The PDK used here is IHP SG13G2 with a modified .lib file: the timing, capacitance and power values were changed, while the .lef, .gds and wire RC files are unchanged. All results below are for the modified .lib, and differ from what the original PDK gives.

File: src/rtl/hdmi_pkg.sv
`default_nettype none
// ============================================================================
// Module  : hdmi_pkg
// Purpose : Shared types and constants for the HDMI timing controller:
//           the transmitter period encoding, coordinate width and the
//           preamble/guard-band lengths used ahead of each video line.
// Rev     : 1.0 - initial release
// ============================================================================
package hdmi_pkg;

  localparam int COORD_W      = 12;
  localparam int PREAMBLE_LEN = 8;
  localparam int GUARD_LEN    = 2;

  localparam logic [3:0] CTL_VIDEO_PREAMBLE = 4'b0001;

  typedef enum logic [1:0] {
    P_CONTROL  = 2'd0,
    P_PREAMBLE = 2'd1,
    P_GUARD    = 2'd2,
    P_VIDEO    = 2'd3
  } period_t;

endpackage
`default_nettype wire

File: src/rtl/hdmi_line_counter.sv
`default_nettype none
// ============================================================================
// Module  : hdmi_line_counter
// Purpose : Wrapping position counter. Counts 0..LAST when en is high and
//           wraps to 0; reset loads RST_VAL.
// Ports   : clk, rst (async, active-high), en (advance),
//           count (registered value), count_next (value after this cycle),
//           tc (count is at LAST; an advance now wraps)
// Rev     : 1.0 - initial release
// ============================================================================
module hdmi_line_counter
  import hdmi_pkg::*;
#(
  parameter int LAST    = 799,
  parameter int RST_VAL = 0
) (
  input  logic               clk,
  input  logic               rst,
  input  logic               en,
  output logic [COORD_W-1:0] count,
  output logic [COORD_W-1:0] count_next,
  output logic               tc
);

  localparam logic [COORD_W-1:0] c_last = COORD_W'(LAST);
  localparam logic [COORD_W-1:0] c_rst  = COORD_W'(RST_VAL);
  localparam logic [COORD_W-1:0] c_one  = COORD_W'(1);

  logic [COORD_W-1:0] r_count;
  logic [COORD_W-1:0] w_next;

  assign tc = (r_count == c_last);

  always_comb begin
    w_next = r_count;
    if (en) begin
      w_next = tc ? '0 : (r_count + c_one);
    end
  end

  always_ff @(posedge clk or posedge rst) begin
    if (rst) begin
      r_count <= c_rst;
    end else begin
      r_count <= w_next;
    end
  end

  assign count      = r_count;
  assign count_next = w_next;

endmodule
`default_nettype wire

File: src/rtl/hdmi_timing_controller.sv
`default_nettype none
// ============================================================================
// Module  : hdmi_timing_controller
// Purpose : Video raster timing generator for an HDMI transmitter. Produces
//           x/y position, hsync/vsync, de, a one-pixel-early pixel_req,
//           line/frame start pulses and the transmitter period/ctl code.
//           Every output is registered and decoded from the position the
//           counters are moving to, so outputs always match the current x/y.
// Ports   : clk, rst (async, active-high), en (advance one pixel),
//           x, y, hsync, vsync, de, pixel_req, frame_start, line_start,
//           period (0 CONTROL, 1 PREAMBLE, 2 GUARD, 3 VIDEO), ctl
// Config  : HDMI_TIMING_PREAMBLE_EN - when defined, an 8-pixel preamble and
//           2-pixel guard band precede every active line; otherwise period
//           is only CONTROL/VIDEO and ctl is constant zero.
// Rev     : 1.0 - initial release
// ============================================================================
module hdmi_timing_controller
  import hdmi_pkg::*;
#(
  parameter int H_ACTIVE = 640,
  parameter int H_FP     = 16,
  parameter int H_SYNC   = 96,
  parameter int H_BP     = 48,
  parameter int V_ACTIVE = 480,
  parameter int V_FP     = 10,
  parameter int V_SYNC   = 2,
  parameter int V_BP     = 33,
  parameter int SYNC_POL = 0
) (
  input  logic               clk,
  input  logic               rst,
  input  logic               en,
  output logic [COORD_W-1:0] x,
  output logic [COORD_W-1:0] y,
  output logic               hsync,
  output logic               vsync,
  output logic               de,
  output logic               pixel_req,
  output logic               frame_start,
  output logic               line_start,
  output logic [1:0]         period,
  output logic [3:0]         ctl
);

  localparam int H_TOTAL = H_ACTIVE + H_FP + H_SYNC + H_BP;
  localparam int V_TOTAL = V_ACTIVE + V_FP + V_SYNC + V_BP;

  // Preamble+guard must fit in horizontal blanking, and the reset line
  // (V_ACTIVE) must be a blanking line.
  generate
    if ((H_FP + H_SYNC + H_BP) < (PREAMBLE_LEN + GUARD_LEN) || V_FP < 1) begin : g_param_check
      $error("hdmi_timing_controller: blanking too short for preamble/guard or V_FP < 1");
    end
  endgenerate

  localparam logic [COORD_W-1:0] c_h_active   = COORD_W'(H_ACTIVE);
  localparam logic [COORD_W-1:0] c_h_act_last = COORD_W'(H_ACTIVE - 1);
  localparam logic [COORD_W-1:0] c_h_last     = COORD_W'(H_TOTAL - 1);
  localparam logic [COORD_W-1:0] c_hs_start   = COORD_W'(H_ACTIVE + H_FP);
  localparam logic [COORD_W-1:0] c_hs_end     = COORD_W'(H_ACTIVE + H_FP + H_SYNC);
  localparam logic [COORD_W-1:0] c_v_active   = COORD_W'(V_ACTIVE);
  localparam logic [COORD_W-1:0] c_v_last     = COORD_W'(V_TOTAL - 1);
  localparam logic [COORD_W-1:0] c_vs_start   = COORD_W'(V_ACTIVE + V_FP);
  localparam logic [COORD_W-1:0] c_vs_end     = COORD_W'(V_ACTIVE + V_FP + V_SYNC);
  localparam logic [COORD_W-1:0] c_one        = COORD_W'(1);
  localparam logic               c_sync_on    = (SYNC_POL != 0);

  logic [COORD_W-1:0] w_x_next;
  logic [COORD_W-1:0] w_y_next;
  logic [COORD_W-1:0] w_y_succ;
  logic               w_x_tc;
  logic               w_y_tc;
  logic               w_de_next;
  logic               w_hs_next;
  logic               w_vs_next;
  logic               w_succ_active;
  logic               w_preq_next;

  hdmi_line_counter #(.LAST(H_TOTAL - 1), .RST_VAL(0)) u_x_cnt (
    .clk        (clk),
    .rst        (rst),
    .en         (en),
    .count      (x),
    .count_next (w_x_next),
    .tc         (w_x_tc)
  );

  hdmi_line_counter #(.LAST(V_TOTAL - 1), .RST_VAL(V_ACTIVE)) u_y_cnt (
    .clk        (clk),
    .rst        (rst),
    .en         (en & w_x_tc),
    .count      (y),
    .count_next (w_y_next),
    .tc         (w_y_tc)
  );

  // Decode of the position the counters will hold after this cycle.
  always_comb begin
    w_de_next     = (w_x_next < c_h_active) && (w_y_next < c_v_active);
    w_hs_next     = (w_x_next >= c_hs_start) && (w_x_next < c_hs_end);
    w_vs_next     = (w_y_next >= c_vs_start) && (w_y_next < c_vs_end);
    w_y_succ      = (w_y_next == c_v_last) ? '0 : (w_y_next + c_one);
    w_succ_active = (w_y_succ < c_v_active);
    // pixel_req looks one pixel ahead: either the next pixel on this line is
    // active, or we sit on the last column and the following line is active.
    w_preq_next   = ((w_x_next < c_h_act_last) && (w_y_next < c_v_active)) ||
                    ((w_x_next == c_h_last) && w_succ_active);
  end

  logic r_de, r_hsync, r_vsync, r_preq, r_fs, r_ls;

  always_ff @(posedge clk or posedge rst) begin
    if (rst) begin
      r_de    <= 1'b0;
      r_hsync <= ~c_sync_on;
      r_vsync <= ~c_sync_on;
      r_preq  <= 1'b0;
      r_fs    <= 1'b0;
      r_ls    <= 1'b0;
    end else begin
      r_fs <= en & w_x_tc & w_y_tc;
      r_ls <= en & w_x_tc;
      if (en) begin
        r_de    <= w_de_next;
        r_hsync <= w_hs_next ? c_sync_on : ~c_sync_on;
        r_vsync <= w_vs_next ? c_sync_on : ~c_sync_on;
        r_preq  <= w_preq_next;
      end
    end
  end

  assign de          = r_de;
  assign hsync       = r_hsync;
  assign vsync       = r_vsync;
  assign pixel_req   = r_preq;
  assign frame_start = r_fs;
  assign line_start  = r_ls;

  // Period FSM
  period_t r_period;
  period_t w_period_next;

`ifdef HDMI_TIMING_PREAMBLE_EN
  localparam logic [COORD_W-1:0] c_pre_start   = COORD_W'(H_TOTAL - PREAMBLE_LEN - GUARD_LEN);
  localparam logic [COORD_W-1:0] c_guard_start = COORD_W'(H_TOTAL - GUARD_LEN);

  always_comb begin
    w_period_next = r_period;
    if (en) begin
      case (r_period)
        P_CONTROL: begin
          if (w_de_next)                                       w_period_next = P_VIDEO;
          else if ((w_x_next == c_pre_start) && w_succ_active) w_period_next = P_PREAMBLE;
        end
        P_PREAMBLE: if (w_x_next == c_guard_start) w_period_next = P_GUARD;
        P_GUARD:    if (w_x_next == '0) w_period_next = w_de_next ? P_VIDEO : P_CONTROL;
        P_VIDEO:    if (!w_de_next) w_period_next = P_CONTROL;
        default:    w_period_next = P_CONTROL;
      endcase
    end
  end

  logic [3:0] r_ctl;

  always_ff @(posedge clk or posedge rst) begin
    if (rst) begin
      r_ctl <= 4'b0000;
    end else begin
      r_ctl <= (w_period_next == P_PREAMBLE) ? CTL_VIDEO_PREAMBLE : 4'b0000;
    end
  end

  assign ctl = r_ctl;
`else
  always_comb begin
    w_period_next = r_period;
    if (en) begin
      w_period_next = w_de_next ? P_VIDEO : P_CONTROL;
    end
  end

  assign ctl = 4'b0000;
`endif

  always_ff @(posedge clk or posedge rst) begin
    if (rst) begin
      r_period <= P_CONTROL;
    end else begin
      r_period <= w_period_next;
    end
  end

  assign period = r_period;

endmodule
`default_nettype wire

File: config.mk
export PLATFORM = ihp-sg13g2
export DESIGN_NAME = hdmi_timing_controller
export DESIGN_NICKNAME = d
export VERILOG_FILES = /design/src/rtl/hdmi_pkg.sv /design/src/rtl/hdmi_line_counter.sv /design/src/rtl/hdmi_timing_controller.sv
export SDC_FILE = /design/constraint.sdc
export NUM_CORES = 1
export LEC_CHECK = 0
export BUFFER_PORTS_ARGS = -buffer_cell sg13g2_buf_2
export CORE_AREA = 20 20 109 112
export CTS_CLUSTER_SIZE = 6
export DETAILED_ROUTE_END_ITERATION = 16
export DIE_AREA = 0 0 129 132
export GPL_ROUTABILITY_DRIVEN = 0
export LIB_FILES = /design/modified/sg13g2_stdcell_typ_1p20V_25C.lib
export PLACE_DENSITY = 0.64
export RECOVER_POWER = 100
export SLEW_MARGIN = 20
export SYNTH_ARGS = -nofsm -noshare
export SYNTH_HDL_FRONTEND = slang
export SYNTH_SLANG_ARGS = --single-unit
File: constraint.sdc
create_clock -name clk -period 3.2 [get_ports clk]
set_input_delay 0.64 -clock clk [delete_from_list [all_inputs] [get_ports clk]]
set_output_delay 0.64 -clock clk [all_outputs]
set_load 0.005 [all_outputs]
File: ihp-sg13g2_excerpts/config.mk
# Some lines of ihp-sg13g2/config.mk
# The design's config.mk overrides what is set with ?=.
export DONT_USE_CELLS += \
sg13g2_lgcp_1 \
sg13g2_sighold \
sg13g2_slgcp_1 \
sg13g2_dfrbp_2
export CORE_MARGIN ?= 17.5
export PLACE_DENSITY ?= 0.65
export MIN_ROUTING_LAYER    ?= Metal2
export MAX_ROUTING_LAYER    ?= Metal5
File: ihp-sg13g2_excerpts/tech.lef
# Some lines of ihp-sg13g2/lef/sg13g2_tech.lef
LAYER Metal2
  TYPE ROUTING ;
  DIRECTION VERTICAL ;
  PITCH 0.48 ;
  WIDTH 0.20 ;
END Metal2
LAYER Metal3
  TYPE ROUTING ;
  DIRECTION HORIZONTAL ;
  PITCH 0.42 ;
  WIDTH 0.20 ;
END Metal3
LAYER Metal4
  TYPE ROUTING ;
  DIRECTION VERTICAL ;
  PITCH 0.48 ;
  WIDTH 0.20 ;
END Metal4
LAYER Metal5
  TYPE ROUTING ;
  DIRECTION HORIZONTAL ;
  PITCH 0.42 ;
  WIDTH 0.20 ;
END Metal5
# Some lines of ihp-sg13g2/lef/sg13g2_stdcell.lef
SITE CoreSite
  CLASS CORE ;
  SIZE 0.48 BY 3.78 ;
END CoreSite
File: ihp-sg13g2_excerpts/setRC.tcl
# Some lines of ihp-sg13g2/setRC.tcl
# Resistance in kohm and capacitance in pF, per um of wire. Final timing uses extracted values instead.
set_layer_rc -layer Metal2 -resistance 2.53519E-03 -capacitance 1.69121E-04
set_layer_rc -layer Metal3 -resistance 1.54329E-03 -capacitance 1.82832E-04
set_layer_rc -layer Metal4 -resistance 6.31424E-04 -capacitance 1.66454E-04
set_layer_rc -layer Metal5 -resistance 6.84051E-04 -capacitance 8.57431E-05
set_wire_rc -signal -resistance 2.07259E-03 -capacitance 1.73072E-04
set_wire_rc -clock -resistance 2.48603E-03 -capacitance 1.44812E-04
File: ihp-sg13g2_excerpts/modified/cells.lib
/* modified .lib: these are not the original PDK's values */
/* An excerpt, not the whole library; the values are the modified ones that the flow read. It holds,
   for a selection of cell families, the type with the most instances after synthesis (run 1). It
   also covers part of the worst setup path after synthesis (run 1). Delay tables are given for some
   arcs of that path, cut to the rows and columns near its slews and loads. Of an arc's conditions,
   only those that set its delay on the path are kept. Further tables are examples, with their first
   few index points only. Other cells, attributes and tables are omitted. */
/* /design/modified/sg13g2_stdcell_typ_1p20V_25C.lib (modified) */
library (sg13g2_stdcell_typ_1p20V_25C) {
  delay_model : table_lookup;
  capacitive_load_unit (1,pf);
  leakage_power_unit : "1pW";
  time_unit : "1ns";
  voltage_unit : "1V";
  nom_voltage : 1.2;
  power_lut_template (POWER_7x7ds1) {
    variable_1 : input_transition_time;
    variable_2 : total_output_net_capacitance;
  }
  lu_table_template (TIMING_DELAY_7x7ds1) {
    variable_1 : input_net_transition;
    variable_2 : total_output_net_capacitance;
  }
  power_lut_template (passive_POWER_7x1ds1) {
    variable_1 : input_transition_time;
  }
  cell (sg13g2_a221oi_1) {
    area : 14.5152;
    cell_leakage_power : 112.078;
    pin (Y) {
      direction : "output";
      function : "!((A1*A2)+(B1*B2)+C1)";
      max_capacitance : 0.3;
    }
    pin (A1) {
      direction : "input";
      capacitance : 0.0033522;
    }
    pin (A2) {
      direction : "input";
      capacitance : 0.00339279;
    }
    pin (B1) {
      direction : "input";
      capacitance : 0.00330472;
    }
    pin (B2) {
      direction : "input";
      capacitance : 0.00341327;
    }
    pin (C1) {
      direction : "input";
      capacitance : 0.00322717;
    }
  }
  cell (sg13g2_a22oi_1) {
    area : 10.8486;
    pin (Y) {
      direction : "output";
      function : "!((A1*A2)+(B1*B2))";
      max_capacitance : 0.3;
      timing () {
        related_pin : "B1";
        timing_sense : negative_unate;
        timing_type : combinational;
        when : "(A1 * !A2)";
        cell_rise (TIMING_DELAY_7x7ds1) {
          index_1 ("0.0186, 0.0966");
          index_2 ("0.001, 0.0234");
          values ( \
            "0.0627134, 0.208214", \
            "0.096353, 0.24775" \
          );
        }
      }
    }
    pin (A1) {
      direction : "input";
      capacitance : 0.00350708;
    }
    pin (A2) {
      direction : "input";
      capacitance : 0.00349813;
    }
    pin (B1) {
      direction : "input";
      capacitance : 0.00343279;
    }
    pin (B2) {
      direction : "input";
      capacitance : 0.00340739;
    }
  }
  cell (sg13g2_and2_1) {
    area : 9.072;
    cell_leakage_power : 125.225;
    pin (X) {
      direction : "output";
      function : "(A*B)";
      max_capacitance : 0.3;
      timing () {
        related_pin : "A";
        timing_sense : positive_unate;
        timing_type : combinational;
        cell_rise (TIMING_DELAY_7x7ds1) {
          index_1 ("0.0186, 0.0966, 0.174");
          index_2 ("0.001, 0.0234");
          values ( \
            "0.0769051, 0.156695", \
            "0.114245, 0.195164", \
            "0.138749, 0.220626" \
          );
        }
      }
    }
    pin (A) {
      direction : "input";
      capacitance : 0.00294937;
    }
    pin (B) {
      direction : "input";
      capacitance : 0.0029419;
    }
  }
  cell (sg13g2_buf_1) {
    area : 7.2576;
    cell_leakage_power : 65.087;
    pin (X) {
      direction : "output";
      function : "A";
      max_capacitance : 0.3;
    }
    pin (A) {
      direction : "input";
      capacitance : 0.00208232;
    }
  }
  cell (sg13g2_buf_16) {
    area : 45.36;
    pin (X) {
      direction : "output";
      function : "A";
      max_capacitance : 4.8;
      timing () {
        related_pin : "A";
        timing_sense : positive_unate;
        timing_type : combinational;
        cell_rise (TIMING_DELAY_7x7ds1) {
          index_1 ("0.0186, 0.0966, 0.174");
          index_2 ("0.001, 0.3744, 0.624");
          values ( \
            "0.0565293, 0.131241, 0.175743", \
            "0.0945461, 0.170464, 0.214871", \
            "0.119206, 0.19716, 0.241371" \
          );
        }
      }
    }
    pin (A) {
      direction : "input";
      capacitance : 0.0156859;
    }
  }
  cell (sg13g2_dfrbpq_1) {
    area : 48.9888;
    cell_leakage_power : 311.415;
    pin (Q) {
      direction : "output";
      function : "IQ";
      max_capacitance : 0.3;
      timing () {
        related_pin : "CLK";
        timing_sense : non_unate;
        timing_type : rising_edge;
        cell_rise (TIMING_DELAY_7x7ds1) {
          index_1 ("0.0186, 0.0966");
          index_2 ("0.001, 0.0234, 0.039");
          values ( \
            "0.151623, 0.214909, 0.256926", \
            "0.188067, 0.251911, 0.29404" \
          );
        }
      }
    }
    pin (CLK) {
      direction : "input";
      capacitance : 0.0034621;
      internal_power () {
        rise_power (passive_POWER_7x1ds1) {
          index_1 ("0.0186, 0.0966");
          values ( \
            "0.00695948, 0.00671611" \
          );
        }
      }
    }
    pin (D) {
      direction : "input";
      capacitance : 0.00177452;
    }
    pin (RESET_B) {
      direction : "input";
      capacitance : 0.00635832;
    }
    ff (IQ,IQN) {
      clear : "RESET_B'";
      clocked_on : "CLK";
      next_state : "D";
    }
  }
  cell (sg13g2_inv_1) {
    area : 5.4432;
    cell_leakage_power : 51.0326;
    pin (Y) {
      direction : "output";
      function : "!(A)";
      max_capacitance : 0.3;
      timing () {
        related_pin : "A";
        timing_sense : negative_unate;
        timing_type : combinational;
        cell_rise (TIMING_DELAY_7x7ds1) {
          index_1 ("0.0186, 0.0966, 0.174");
          index_2 ("0.001, 0.0234");
          values ( \
            "0.0207703, 0.0857459", \
            "0.0402317, 0.128653", \
            "0.0499539, 0.16264" \
          );
        }
      }
    }
    pin (A) {
      direction : "input";
      capacitance : 0.00260938;
    }
  }
  cell (sg13g2_mux2_1) {
    area : 18.144;
    cell_leakage_power : 172.437;
    pin (X) {
      direction : "output";
      function : "(!S*A0)+(S*A1)";
      max_capacitance : 0.3;
      timing () {
        related_pin : "A0";
        timing_sense : positive_unate;
        timing_type : combinational;
        cell_rise (TIMING_DELAY_7x7ds1) {
          index_1 ("0.0186, 0.0966, 0.174");
          index_2 ("0.001, 0.0234, 0.039");
          values ( \
            "0.0940926, 0.1782, 0.231068", \
            "0.136389, 0.220893, 0.273875", \
            "0.165171, 0.250739, 0.303891" \
          );
        }
      }
    }
    pin (A0) {
      direction : "input";
      capacitance : 0.00347569;
    }
    pin (A1) {
      direction : "input";
      capacitance : 0.00360576;
    }
    pin (S) {
      direction : "input";
      capacitance : 0.00631289;
    }
  }
  cell (sg13g2_nand2_1) {
    area : 7.2576;
    cell_leakage_power : 56.8719;
    pin (Y) {
      direction : "output";
      function : "!(A*B)";
      max_capacitance : 0.3;
      internal_power () {
        related_pin : "B";
        rise_power (POWER_7x7ds1) {
          index_1 ("0.0186, 0.0966");
          index_2 ("0.001, 0.0234, 0.039");
          values ( \
            "0.00138107, 0.00148553, 0.00146805", \
            "0.00127306, 0.00138915, 0.00139283" \
          );
        }
      }
    }
    pin (A) {
      direction : "input";
      capacitance : 0.00300137;
    }
    pin (B) {
      direction : "input";
      capacitance : 0.00309724;
    }
  }
  cell (sg13g2_nand3_1) {
    area : 9.072;
    pin (Y) {
      direction : "output";
      function : "!(A*B*C)";
      max_capacitance : 0.3;
      timing () {
        related_pin : "A";
        timing_sense : negative_unate;
        timing_type : combinational;
        cell_fall (TIMING_DELAY_7x7ds1) {
          index_1 ("0.0966, 0.174, 0.3294");
          index_2 ("0.0234, 0.039, 0.0648");
          values ( \
            "0.293059, 0.41941, 0.627273", \
            "0.340644, 0.469495, 0.677747", \
            "0.420129, 0.561767, 0.77741" \
          );
        }
      }
    }
    pin (A) {
      direction : "input";
      capacitance : 0.00299496;
    }
    pin (B) {
      direction : "input";
      capacitance : 0.00312987;
    }
    pin (C) {
      direction : "input";
      capacitance : 0.00309834;
    }
  }
  cell (sg13g2_nor2_2) {
    area : 10.8864;
    pin (Y) {
      direction : "output";
      function : "!(A+B)";
      max_capacitance : 0.3;
      timing () {
        related_pin : "A";
        timing_sense : negative_unate;
        timing_type : combinational;
        cell_rise (TIMING_DELAY_7x7ds1) {
          index_1 ("0.0966, 0.174, 0.3294");
          index_2 ("0.001, 0.0234, 0.039");
          values ( \
            "0.0853102, 0.186181, 0.248949", \
            "0.101443, 0.218593, 0.285022", \
            "0.120552, 0.269937, 0.346342" \
          );
        }
      }
    }
    pin (A) {
      direction : "input";
      capacitance : 0.00545512;
    }
    pin (B) {
      direction : "input";
      capacitance : 0.00526806;
    }
  }
  cell (sg13g2_nor3_1) {
    area : 9.072;
    cell_leakage_power : 46.5912;
    pin (Y) {
      direction : "output";
      function : "!(A+B+C)";
      max_capacitance : 0.3;
    }
    pin (A) {
      direction : "input";
      capacitance : 0.00283032;
    }
    pin (B) {
      direction : "input";
      capacitance : 0.00284092;
    }
    pin (C) {
      direction : "input";
      capacitance : 0.00272483;
    }
  }
  cell (sg13g2_o21ai_1) {
    area : 9.072;
    cell_leakage_power : 101.312;
    pin (Y) {
      direction : "output";
      function : "!((A1+A2)*B1)";
      max_capacitance : 0.3;
      timing () {
        related_pin : "B1";
        timing_sense : negative_unate;
        timing_type : combinational;
        when : "(!A1 * A2)";
        cell_rise (TIMING_DELAY_7x7ds1) {
          index_1 ("0.174, 0.3294");
          index_2 ("0.001, 0.0234, 0.039");
          values ( \
            "0.0906428, 0.266002, 0.349814", \
            "0.116373, 0.350285, 0.452301" \
          );
        }
      }
    }
    pin (A1) {
      direction : "input";
      capacitance : 0.00350641;
    }
    pin (A2) {
      direction : "input";
      capacitance : 0.00347422;
    }
    pin (B1) {
      direction : "input";
      capacitance : 0.00333802;
    }
  }
  cell (sg13g2_or2_2) {
    area : 10.8864;
    cell_leakage_power : 109.277;
    pin (X) {
      direction : "output";
      function : "(A+B)";
      max_capacitance : 0.6;
      timing () {
        related_pin : "A";
        timing_sense : positive_unate;
        timing_type : combinational;
        cell_rise (TIMING_DELAY_7x7ds1) {
          index_1 ("0.0186, 0.0966, 0.174");
          index_2 ("0.001, 0.0468, 0.078");
          values ( \
            "0.0612512, 0.127132, 0.167294", \
            "0.0994722, 0.16606, 0.206206", \
            "0.125582, 0.194141, 0.234221" \
          );
        }
      }
    }
    pin (A) {
      direction : "input";
      capacitance : 0.00235785;
    }
    pin (B) {
      direction : "input";
      capacitance : 0.00219228;
    }
  }
  cell (sg13g2_tielo) {
    area : 7.2576;
    cell_leakage_power : 35.8658;
    pin (L_LO) {
      direction : "output";
      function : "0";
    }
  }
  cell (sg13g2_xnor2_1) {
    area : 14.5152;
    cell_leakage_power : 138.285;
    pin (Y) {
      direction : "output";
      function : "!(A^B)";
      max_capacitance : 0.3;
      timing () {
        related_pin : "A";
        timing_sense : non_unate;
        timing_type : combinational;
        cell_rise (TIMING_DELAY_7x7ds1) {
          index_1 ("0.0186, 0.0966");
          index_2 ("0.001, 0.0234, 0.039");
          values ( \
            "0.041341, 0.141675, 0.210024", \
            "0.0622727, 0.166123, 0.234748" \
          );
        }
      }
      internal_power () {
        related_pin : "B";
        rise_power (POWER_7x7ds1) {
          index_1 ("0.0186, 0.0966");
          index_2 ("0.001, 0.0234, 0.039");
          values ( \
            "0.00381824, 0.00380237, 0.00371574", \
            "0.00365639, 0.00373206, 0.00371367" \
          );
        }
      }
    }
    pin (A) {
      direction : "input";
      capacitance : 0.00556557;
    }
    pin (B) {
      direction : "input";
      capacitance : 0.00503743;
    }
  }
}
Results with the modified .lib:
Use of the excerpt's cells after synthesis (run 1)
{"cell": "dfrbpq_1", "count": 30, "total_area_um2": 1469.7}
{"cell": "nand2_1", "count": 21, "total_area_um2": 152.4}
{"cell": "inv_1", "count": 19, "total_area_um2": 103.4}
{"cell": "nand3_1", "count": 18, "total_area_um2": 163.3}
{"cell": "o21ai_1", "count": 15, "total_area_um2": 136.1}
{"cell": "xnor2_1", "count": 14, "total_area_um2": 203.2}
{"cell": "and2_1", "count": 9, "total_area_um2": 81.6}
{"cell": "nor3_1", "count": 8, "total_area_um2": 72.6}
{"cell": "buf_1", "count": 7, "total_area_um2": 50.8}
{"cell": "a221oi_1", "count": 3, "total_area_um2": 43.5}
{"cell": "a22oi_1", "count": 3, "total_area_um2": 32.5}
{"cell": "mux2_1", "count": 2, "total_area_um2": 36.3}
{"cell": "nor2_2", "count": 2, "total_area_um2": 21.8}
{"cell": "or2_2", "count": 2, "total_area_um2": 21.8}
{"cell": "buf_16", "count": 1, "total_area_um2": 45.4}
{"cell": "tielo", "count": 1, "total_area_um2": 7.3}
{"cell": "types not in the excerpt (18)", "count": 51, "total_area_um2": 582.4}
{"cell": "total", "count": 206, "total_area_um2": 3224.1}

Worst setup path after synthesis (run 1), arc by arc
OpenSTA, ideal clock, no wires.
{"block": "synth_path_start", "path_type": "input to register", "port_arrival_ns": 0.6400}
{"cell": "buf_16", "pins": "A -> X", "edges": "rise -> rise", "in_slew_ns": 0.0000, "fanout": 8, "load_pF": 0.0337, "cell_delay_ns": 0.0540}
{"cell": "nand2_2", "pins": "B -> Y", "edges": "rise -> fall", "in_slew_ns": 0.0217, "fanout": 5, "load_pF": 0.0186, "cell_delay_ns": 0.0985}
{"cell": "nor2_2", "pins": "A -> Y", "edges": "fall -> rise", "in_slew_ns": 0.1053, "fanout": 6, "load_pF": 0.0186, "cell_delay_ns": 0.1676}
{"cell": "nand3_1", "pins": "A -> Y", "edges": "rise -> fall", "in_slew_ns": 0.1878, "fanout": 6, "load_pF": 0.0237, "cell_delay_ns": 0.3506}
{"cell": "nor3_2", "pins": "B -> Y", "edges": "fall -> rise", "in_slew_ns": 0.3119, "fanout": 4, "load_pF": 0.0153, "cell_delay_ns": 0.2686}
{"cell": "nand3_1", "pins": "C -> Y", "edges": "rise -> fall", "in_slew_ns": 0.2194, "fanout": 4, "load_pF": 0.0125, "cell_delay_ns": 0.2528}
{"cell": "o21ai_1", "pins": "B1 -> Y", "edges": "fall -> rise", "in_slew_ns": 0.1885, "fanout": 1, "load_pF": 0.0022, "cell_delay_ns": 0.1024}
{"cell": "nor2b_1", "pins": "B_N -> Y", "edges": "rise -> rise", "in_slew_ns": 0.0982, "fanout": 1, "load_pF": 0.0032, "cell_delay_ns": 0.1618}
{"cell": "nand3_1", "pins": "C -> Y", "edges": "rise -> fall", "in_slew_ns": 0.0838, "fanout": 1, "load_pF": 0.0033, "cell_delay_ns": 0.1254}
{"cell": "a22oi_1", "pins": "B1 -> Y", "edges": "fall -> rise", "in_slew_ns": 0.0895, "fanout": 1, "load_pF": 0.0018, "cell_delay_ns": 0.0984}
{"block": "synth_capture", "arrival_ns": 2.3201, "t_required_ns": 3.0713, "path_slack_ns": 0.7512}

Results with the modified .lib:
==> results of run 1 <==
==> stage by stage <==
| step | setup slack (ns) | instance area, sq um |
|---|---|---|
| floorplan | 0.751 | 3250 |
| global placement | 0.477 | 3490 |
| detailed placement | 0.477 | 3490 |
| CTS | 0.660 | 3650 |
| global route | 0.287 | 3580 |
| finish | 0.488 | 3580 |
==> worst register-to-register path, delay by kind of cell (launching register included) <==
family	cells	stage delay, ns
compound gates	3	0.59
buf+inv	1	0.18
flops	1	0.24
simple gates	5	1.39
==> cell usage after synthesis, types with 2 or more instances <==
cell type	number
nor2_2	2
dfrbpq_1	30
o21ai_1	15
inv_1	19
nor2b_1	2
nand3b_1	3
a21o_1	2
nand4_1	7
mux2_1	2
nor2_1	8
nand3_1	18
and2_1	9
nor3_2	3
a22oi_1	3
nand2b_1	4
a221oi_1	3
xor2_1	5
a21oi_1	3
or2_2	2
nor3_1	8
buf_1	7
nand2_1	21
nor4_1	6
xnor2_1	14
==> metal layers <==
metal	share of wire [%]	global-route usage [%]	wire length [um]	vias up
Metal3	46	8.80	2830	26
Metal4	2.8	0	171	0
Metal5	0	0	0	-
Metal1	-	-	-	813
Metal2	51	12.8	3180	685
==> cell type report <==
class                           count  area, sq um  area share (%)
Timing Repair Buffer               42          307            8.56
Multi-Input combinational cell    147         1520            42.3
Clock buffer                       11          160            4.46
Tie cell                            4         29.0           0.810
Sequential cell                    30         1470            41.0
Inverter                           19          103            2.89
==> flip-flops by register name (all words and copies together) (netlist names) <==
name           count
period             1
u_y_cnt.count     12
frame_start        1
line_start         1
vsync              1
u_x_cnt.count     12
pixel_req          1
hsync              1
==> worst max-delay path by stage <==
stage	cells past startpoint	startpoint	endpoint
final	10	en	pixel_req
after global routing	10	en	pixel_req
after CTS	9	u_x_cnt.count[4]	pixel_req
after detailed placement	10	en	pixel_req
after global placement	10	en	pixel_req
after floorplan	10	en	pixel_req
==> report_power, final <==
group | total (uW) | switching [uW] | internal [uW]
sequential | 385 | 33.4 | 351
clock | 188 | 95.1 | 92.5
combinational | 89.4 | 58.8 | 30.6
==> cells by family (layout without fill, tap and decap cells) <==
group,after synthesis,in the layout,synth area share (%)
AND/OR/NAND/NOR,100,100,29.4
flip-flops,30,30,45.6
buffers and inverters,28,72,6.92
AO/OA/AOI/OAI,26,26,8.21
XOR/XNOR,19,19,8.55
multiplexers,2,2,1.13
other,1,4,0.225
==> key figures, run 1 <==
Final layout
  • Antenna Cells: 0
  • Post-Layout Cell Count: 253
  • Layout cell share with drive strength beyond 1: 8.30%
  • Commonest cells after routing, fill and taps aside: 41 x buf_1, 30 x dfrbpq_1, 22 x nand2_1, 19 x inv_1, 18 x nand3_1
  • Syn-to-layout area delta: 11.1%
  • Commonest non-fill, non-tap cell in the layout: buf_1
  • Fin util: 46.4%
  • Fillers: 495
  • Fin nets: 256

STA
  • Fin. max-slew vios: 0
  • Max-fanout violation count: 0
  • Fmax: 369 MHz
  • Final Hold Vio Count: 0
  • TNS Setup: 0 ns
  • Worst Tran Pin Value: 0.377 ns
  • Skew final: 0.00499 ns
  • Fin crit period: 2.71 ns
  • Hold WS: 0.293 ns
  • RSZ-0062 raised after global routing: false
  • Final setup viols: 0
  • Final period utilization: 84.7%
  • Slew margin rel.: 84.9%

Pwr
  • Peak supply drop: 1610 uV
  • Pwr per Cell Area: 185 nW/um^2
  • Lkg Pwr: 0.167 uW
  • Overall power: 662 uW

Global route
  • First-pass GRT wire length: 9840 um
  • Largest net degree at the start of global routing: 9
  • GRT Overall Usage: 5.32%
  • Initial antenna violation count: 0
  • GRT overflow: 0
  • Vias in the first global route: 1594

Worst setup path
  • Crit end category: flop
  • Slowest-stage cell, CP: a221oi_1
  • R2R setup slack: 0.68 ns
  • FF-to-FF path depth: 9
  • Worst setup path class: input port to flop
  • Required @ worst endpoint: 3.29 ns
  • Reg-to-Reg End: pixel_req
  • FF-to-FF Start: u_x_cnt.count[4]
  • CP cell instances: buf_1 > nand2_1 > nor2_2 > nand3_1 > buf_1 > nor3_2 > nand3_1 > a221oi_1 > a221oi_1 > a22oi_1
  • Max FO, Critical Path: 8
  • Endpoint arrival time on the critical path: 2.80 ns
  • WP buf/inv: 2
  • Critical Path Source Type: input port
  • CP max stage delay: 0.33 ns
  • Top delay family on crit path: simple AND/OR/NAND/NOR gates

Yosys
  • Register area share after synthesis: 45.6%
  • Post-synthesis cell area: 3220 sq um
  • Syn Area/Cell: 15.7 sq um
  • Synth unique cells: 34
  • Yosys top cell area share: 45.6%
  • Predominant post-synthesis flop cell: dfrbpq_1
  • Area leader, netlist: dfrbpq_1
  • Post-Syn Instances: 206
  • Largest cells by area after synthesis: dfrbpq_1 46%, xnor2_1 6.3%, nand3_1 5.1%
  • Seq cells post-synth: 30
  • Yosys warnings: 1

Job
  • Max cap viols: 0

Hold path
  • WHS Path Cells: 1
  • Worst Hold End: u_x_cnt.count[2]
  • Hold_sp: u_x_cnt.count[2]
  • Hold WC Path Type: flop to flop

Floorplanning
  • Boundary Pins: 39
  • Die Footprint: 17000 sq um
  • Starting density of the core: 41.8%
  • Core ar.: 7720 sq um
  • Site row count: 23
  • Die X: 129 um
  • TAP cells: 0
  • Die Ht: 132 um

Clocking
  • # clock sinks: 30
  • CTS resizes: 0
  • H-tree levels: 3
  • Clock Tree Root: buf_4
  • CTS Buf Count: 9
  • CTS Buffer Depth: 2
  • Postcts setup bufs: 0
  • Hold buffer count at cts: 0
  • Worst-Skew Late Latency: 0.22 ns
  • Clk slew on worst S/H paths: 0.04 ns
  • CTS tree: built

Drt
  • Final ANT Viol Nets: 0
  • DRC viols: 0
  • Routed vias/inst: 6.02
  • Avg WL per Cell: 24.5 um
  • Vias: 1524
  • DR iter-0 viols: 94
  • Final WL: 6190 um
  • Drt pass-1 iters: 4

Run status
  • Status: completed

Placement
  • IO buf count: 34
  • Placed cells: 242
  • Dpl hpwl: 4910 um
Power figures use the tool's default switching activity.
==> run 2: changes to the inputs <==
==> constraint.sdc (replaced) <==
create_clock -name clk -period 2.8 [get_ports clk]
set_input_delay 0.56 -clock clk [delete_from_list [all_inputs] [get_ports clk]]
set_output_delay 0.56 -clock clk [all_outputs]
set_load 0.005 [all_outputs]
Results with the modified .lib:
==> key figures, run 2 (synthesized netlist as in run 1, its figures left out) <==
Global route
  • Vias in the first global route: 1571 (-1.4%)
  • GRT overflow: 0 (unchanged)
  • First-pass GRT wire length: 9620 um (-2.3%)
  • Initial antenna violation count: 0 (unchanged)
  • GRT Overall Usage: 5.16% (-0.16 points)
  • Largest net degree at the start of global routing: 9 (unchanged)

Floorplanning
  • Boundary Pins: 39 (unchanged)
  • Die Footprint: 17000 sq um (unchanged)
  • Die X: 129 um (unchanged)
  • TAP cells: 0 (unchanged)
  • Site row count: 23 (unchanged)
  • Core ar.: 7720 sq um (unchanged)
  • Die Ht: 132 um (unchanged)
  • Starting density of the core: 41.8% (unchanged)

Placement
  • Dpl hpwl: 4780 um (-2.7%)
  • Post-DP Area: 3510 sq um (+0.42%)
  • Place WS: 0.249 ns (-0.228 ns)
  • IO buf count: 34 (unchanged)

Drt
  • Avg WL per Cell: 23.5 um (-4.0%)
  • Routed vias/inst: 5.91 (-2.0%)
  • Vias: 1506 (-1.2%)
  • Final WL: 5990 um (-3.2%)
  • Final ANT Viol Nets: 0 (unchanged)
  • Drt pass-1 iters: 4 (unchanged)
  • DRC viols: 0 (unchanged)
  • DR iter-0 viols: 72 (-23%)

Worst setup path
  • WP buf/inv: 3 (+1)
  • CP cell instances: buf_1 > nand2_2 > nor2_2 > nand2_1 > inv_1 > buf_1 > nand3_1 > o21ai_1 > nand3_1 > o21ai_1 > nand3_1 > a22oi_1
  • Critical path destination: pixel_req
  • Critical Path Source Type: input port
  • Critical path's most frequent cell: nand3_1
  • Crit end category: flop
  • Required @ worst endpoint: 2.89 ns (-0.40 ns)
  • Reg-to-Reg End: pixel_req
  • Max FO, Critical Path: 8 (unchanged)
  • Top delay family on crit path: simple AND/OR/NAND/NOR gates
  • Critical path depth: 12 (+2)
  • Endpoint arrival time on the critical path: 2.50 ns (-0.30 ns)
  • Worst setup path class: input port to flop
  • Slowest-stage cell, CP: nor2_2
  • R2R setup slack: 0.54 ns (-0.14 ns)
  • CP max stage delay: 0.23 ns (-0.10 ns)
  • Crit path from: en
  • FF-to-FF Start: u_x_cnt.count[7]
  • FF-to-FF path depth: 11 (+2)

Clocking
  • Clk slew on worst S/H paths: 0.04 ns (about the same)
  • Worst-Skew Late Latency: 0.22 ns (about the same)
  • Hold buffer count at cts: 0 (unchanged)
  • CTS Buf Count: 9 (unchanged)
  • CTS Buffer Depth: 2 (unchanged)
  • Clock Tree Root: buf_4
  • Postcts setup bufs: 0 (unchanged)
  • CTS tree: built
  • CTS resizes: 0 (unchanged)
  • H-tree levels: 3 (unchanged)
  • # clock sinks: 30 (unchanged)

STA
  • Slew margin rel.: 87.5% (+2.6 points)
  • TNS Setup: 0 ns (unchanged)
  • Final period utilization: 86.0%
  • Fmax: 415 MHz
  • RSZ-0062 raised after global routing: false
  • Fin. max-slew vios: 0 (unchanged)
  • Fin crit period: 2.41 ns
  • Worst Tran Pin Value: 0.313 ns (-0.0648 ns)
  • Min setup slack post-route: 0.391 ns (-0.0970 ns)
  • Final Hold Vio Count: 0 (unchanged)
  • Max-fanout violation count: 0 (unchanged)
  • Skew final: 0.00530 ns (+0.000313 ns)
  • Final setup viols: 0 (unchanged)

Job
  • Max cap viols: 0 (unchanged)

Final layout
  • Commonest non-fill, non-tap cell in the layout: buf_1
  • Fin nets: 258 (+0.78%)
  • Syn-to-layout area delta: 11.9%
  • Commonest cells after routing, fill and taps aside: 43 x buf_1, 30 x dfrbpq_1, 21 x nand2_1, 19 x inv_1, 18 x nand3_1
  • Antenna Cells: 0 (unchanged)
  • Layout cell share with drive strength beyond 1: 9.02% (+0.72 points)
  • Design Area, Final: 3610 sq um (+0.66%)
  • Fillers: 489 (-1.2%)

Pwr
  • Pwr per Cell Area: 211 nW/um^2 (+14%)
  • Overall power: 762 uW (+15%)
  • Lkg Pwr: 0.166 uW (-0.62%)
  • Peak supply drop: 3270 uV (+100%)

Run status
  • Status: completed

Hold path
  • Hold WC Path Type: flop to flop
[run 2: changes by cell type in the layout (fill, tap and decap cells not counted), sizes merged]
cell,delta
buf,+2
[run 2: layout make-up]
class / instances / area (sq um) / area share, %
Timing Repair Buffer: 44 / 321 / 8.90
Multi-Input combinational cell: 147 / 1520 / 42.3
Inverter: 19 / 103 / 2.87
Clock buffer: 11 / 160 / 4.43
Sequential cell: 30 / 1470 / 40.7
Tie cell: 4 / 29.0 / 0.805
[run 2: how the worst min path moves through the flow]
stage / start / to / cells after the start
floorplan: u_x_cnt.count[2] / u_x_cnt.count[2] / 1
global placement: u_x_cnt.count[2] / u_x_cnt.count[2] / 1
detailed placement: u_x_cnt.count[2] / u_x_cnt.count[2] / 1
CTS: u_x_cnt.count[2] / u_x_cnt.count[2] / 1
global route: u_x_cnt.count[2] / u_x_cnt.count[2] / 1
finish: u_x_cnt.count[2] / u_x_cnt.count[2] / 1
[run 2: metrics by stage]
stage,hold slack [ns],util (%),std cells
floorplan,0.266,-,209
global placement,0.277,45.4,244
detailed placement,0.277,45.4,244
CTS,0.288,47.5,255
global route,0.305,46.7,255
finish,0.290,46.7,255
[run 2: power by group]
part	total, uW	switching, uW	internal [uW]
logic	103	67.8	35.7
registers	440	38.5	402
clock network	219	113	106
[run 2: per-layer routing]
metal,up-vias,wire [um],GRT usage [%],share of wire [%]
Metal5,-,0,0,0
Metal4,0,94,0,1.6
Metal3,12,2850,8.73,48
Metal2,673,3040,12.2,51
Metal1,821,-,-,-
==> run 3: changes to the inputs <==
--- a/config.mk
+++ b/config.mk
@@ -6,14 +6,14 @@
 export NUM_CORES = 1
 export LEC_CHECK = 0
 export BUFFER_PORTS_ARGS = -buffer_cell sg13g2_buf_2
-export CORE_AREA = 20 20 109 112
+export CORE_AREA = 18 18 107 110
 export CTS_CLUSTER_SIZE = 6
 export DETAILED_ROUTE_END_ITERATION = 16
-export DIE_AREA = 0 0 129 132
+export DIE_AREA = 0 0 125 128
 export GPL_ROUTABILITY_DRIVEN = 0
 export LIB_FILES = /design/modified/sg13g2_stdcell_typ_1p20V_25C.lib
 export PLACE_DENSITY = 0.64
-export RECOVER_POWER = 100
+export RECOVER_POWER = 25
 export SLEW_MARGIN = 20
 export SYNTH_ARGS = -nofsm -noshare
 export SYNTH_HDL_FRONTEND = slang
Results with the modified .lib:
==> key figures, run 3 (synthesized netlist as in run 1, its figures left out) <==
Worst setup path
  • Crit path from: en
  • CP cell instances: buf_1 > nand2_2 > nor2_2 > nand2_1 > inv_1 > buf_1 > nand3_1 > o21ai_1 > nand3_1 > o21ai_1 > nand3_1 > a22oi_1
  • R2R setup slack: 0.53 ns (about the same)
  • CP max stage delay: 0.22 ns (about the same)
  • Max FO, Critical Path: 8 (unchanged)
  • Reg-to-Reg End: pixel_req
  • Required @ worst endpoint: 2.90 ns (about the same)
  • FF-to-FF Start: u_x_cnt.count[7]
  • Crit end category: flop
  • Critical path's most frequent cell: nand3_1
  • Critical Path Source Type: input port
  • Worst setup path class: input port to flop
  • Slowest-stage cell, CP: nor2_2
  • FF-to-FF path depth: 11 (unchanged)
  • Endpoint arrival time on the critical path: 2.50 ns (about the same)

Clocking
  • CTS Buffer Depth: 2 (unchanged)
  • Postcts setup bufs: 0 (unchanged)
  • Worst-Skew Late Latency: 0.22 ns (about the same)
  • CTS resizes: 0 (unchanged)
  • CTS Buf Count: 9 (unchanged)
  • H-tree levels: 3 (unchanged)
  • Clk slew on worst S/H paths: 0.04 ns (about the same)
  • Hold buffer count at cts: 0 (unchanged)
  • Clock Tree Root: buf_4
  • CTS tree: built
  • # clock sinks: 30 (unchanged)

Final layout
  • Commonest non-fill, non-tap cell in the layout: buf_2
  • Fin util: 45.7% (-1.0 points)
  • Antenna Cells: 0 (unchanged)
  • Fin nets: 258 (unchanged)
  • Commonest cells after routing, fill and taps aside: 31 x buf_2, 30 x dfrbpq_1, 21 x nand2_1, 19 x inv_1, 18 x nand3_1
  • Syn-to-layout area delta: 13.6%
  • Multi-input gate area: 1520 sq um (unchanged)
  • Layout cell share with drive strength beyond 1: 20.8% (+12 points)
  • Sequential Area: 1470 sq um (unchanged)
  • Fillers: 502 (+2.7%)

Global route
  • First-pass GRT wire length: 9840 um (+2.3%)
  • Largest net degree at the start of global routing: 9 (unchanged)
  • GRT Overall Usage: 5.59% (+0.43 points)
  • GRT overflow: 0 (unchanged)
  • Vias in the first global route: 1639 (+4.3%)
  • Initial antenna violation count: 0 (unchanged)

Placement
  • Dpl hpwl: 4800 um (+0.55%)
  • IO buf count: 34 (unchanged)

Pwr
  • Peak supply drop: 2820 uV (-14%)
  • Pwr per Cell Area: 210 nW/um^2 (-0.66%)
  • Lkg Pwr: 0.177 uW (+6.6%)

STA
  • Fin. max-slew vios: 0 (unchanged)
  • Final setup viols: 0 (unchanged)
  • Skew final: 0.00551 ns (+0.000209 ns)
  • Worst Tran Pin Value: 0.362 ns (+0.0494 ns)
  • Fin crit period: 2.41 ns (-0.00136 ns)
  • TNS Setup: 0 ns (unchanged)
  • Final period utilization: 86.0% (about the same)
  • RSZ-0062 raised after global routing: false
  • Final Hold Vio Count: 0 (unchanged)
  • Slew margin rel.: 85.6% (-2.0 points)
  • Fmax: 415 MHz (about the same)
  • Max-fanout violation count: 0 (unchanged)

Job
  • Max cap viols: 0 (unchanged)

Floorplanning
  • Site row count: 24 (+4.3%)
  • Core ar.: 8010 sq um (+3.8%)
  • Die X: 125 um (-3.1%)
  • Die Footprint: 16000 sq um (-6.0%)
  • Boundary Pins: 39 (unchanged)
  • Die Ht: 128 um (-3.0%)
  • TAP cells: 0 (unchanged)
  • Starting density of the core: 40.2% (-1.5 points)

Hold path
  • Worst Hold End: u_x_cnt.count[2]
  • Hold WC Path Type: flop to flop
  • Hold_sp: u_x_cnt.count[2]
  • WHS Path Cells: 1 (unchanged)

Drt
  • Metal4 wire length: 75 um (-20%)
  • Final ANT Viol Nets: 0 (unchanged)
  • Avg WL per Cell: 23.6 um (+0.47%)
  • DR iter-0 viols: 96 (+33%)
  • DRC viols: 0 (unchanged)
  • Drt pass-1 iters: 4 (unchanged)
  • Final WL: 6020 um (+0.47%)
  • Top Metal Used: Metal5
  • Vias: 1543 (+2.5%)
  • Routed vias/inst: 6.05 (+2.5%)
  • Metal3 routed WL: 2800 um (-1.9%)
  • Wire length on Metal2: 3130 um (+3.1%)

Run status
  • Status: completed
-- run 3: cell types whose count changed in the layout (fill, tap and decap cells not counted) --
cell | previous run | this run
buf_1 | 43 | 13
buf_2 | 1 | 31
-- run 3: worst max path at each step --
stage / endpoint / cells past startpoint
floorplan: pixel_req / 10
global placement: pixel_req / 12
detailed placement: pixel_req / 12
CTS: pixel_req / 12
global route: pixel_req / 12
finish: pixel_req / 12
-- run 3: through the flow --
stage | hold WS, ns | setup WS [ns] | area [sq um] | total power, uW | std cells
2_1_floorplan | 0.266 | 0.431 | 3250 | 503 | 209
5_1_grt | 0.300 | 0.218 | 3660 | 811 | 255
6_report | 0.285 | 0.393 | 3660 | 769 | 255
3_5_place_dp | 0.277 | 0.278 | 3510 | 557 | 244
3_3_place_gp | 0.276 | 0.285 | 3510 | 555 | 244
4_1_cts | 0.287 | 0.500 | 3670 | 777 | 255
-- run 3: layout make-up --
cell class | count | area share [%]
clock buffer | 11 | 4.36
tie | 4 | 0.793
inverter | 19 | 2.82
timing repair buffer | 44 | 10.3
multi-input combinational | 147 | 41.6
sequential | 30 | 40.1
-- run 3: report_power, final --
part / switching (uW) / internal (uW) / total [uW]
logic: 67.5 / 42.5 / 110
clock network: 111 / 106 / 216
registers: 40.5 / 402 / 442
-- run 3: worst max-delay path: cells and delay by family --
kind                   cells  cell delay (ns)
buffers and inverters      3             0.43
AND/OR/NAND/NOR            6             1.08
AO/OA/AOI/OAI              3             0.43
-- run 3: per-layer routing --
| metal | vias up | GRT usage [%] |
|---|---|---|
| Metal2 | 699 | 14.2 |
| Metal3 | 18 | 8.91 |
| Metal4 | 2 | 0 |
| Metal5 | - | 0 |
| Metal1 | 824 | - |
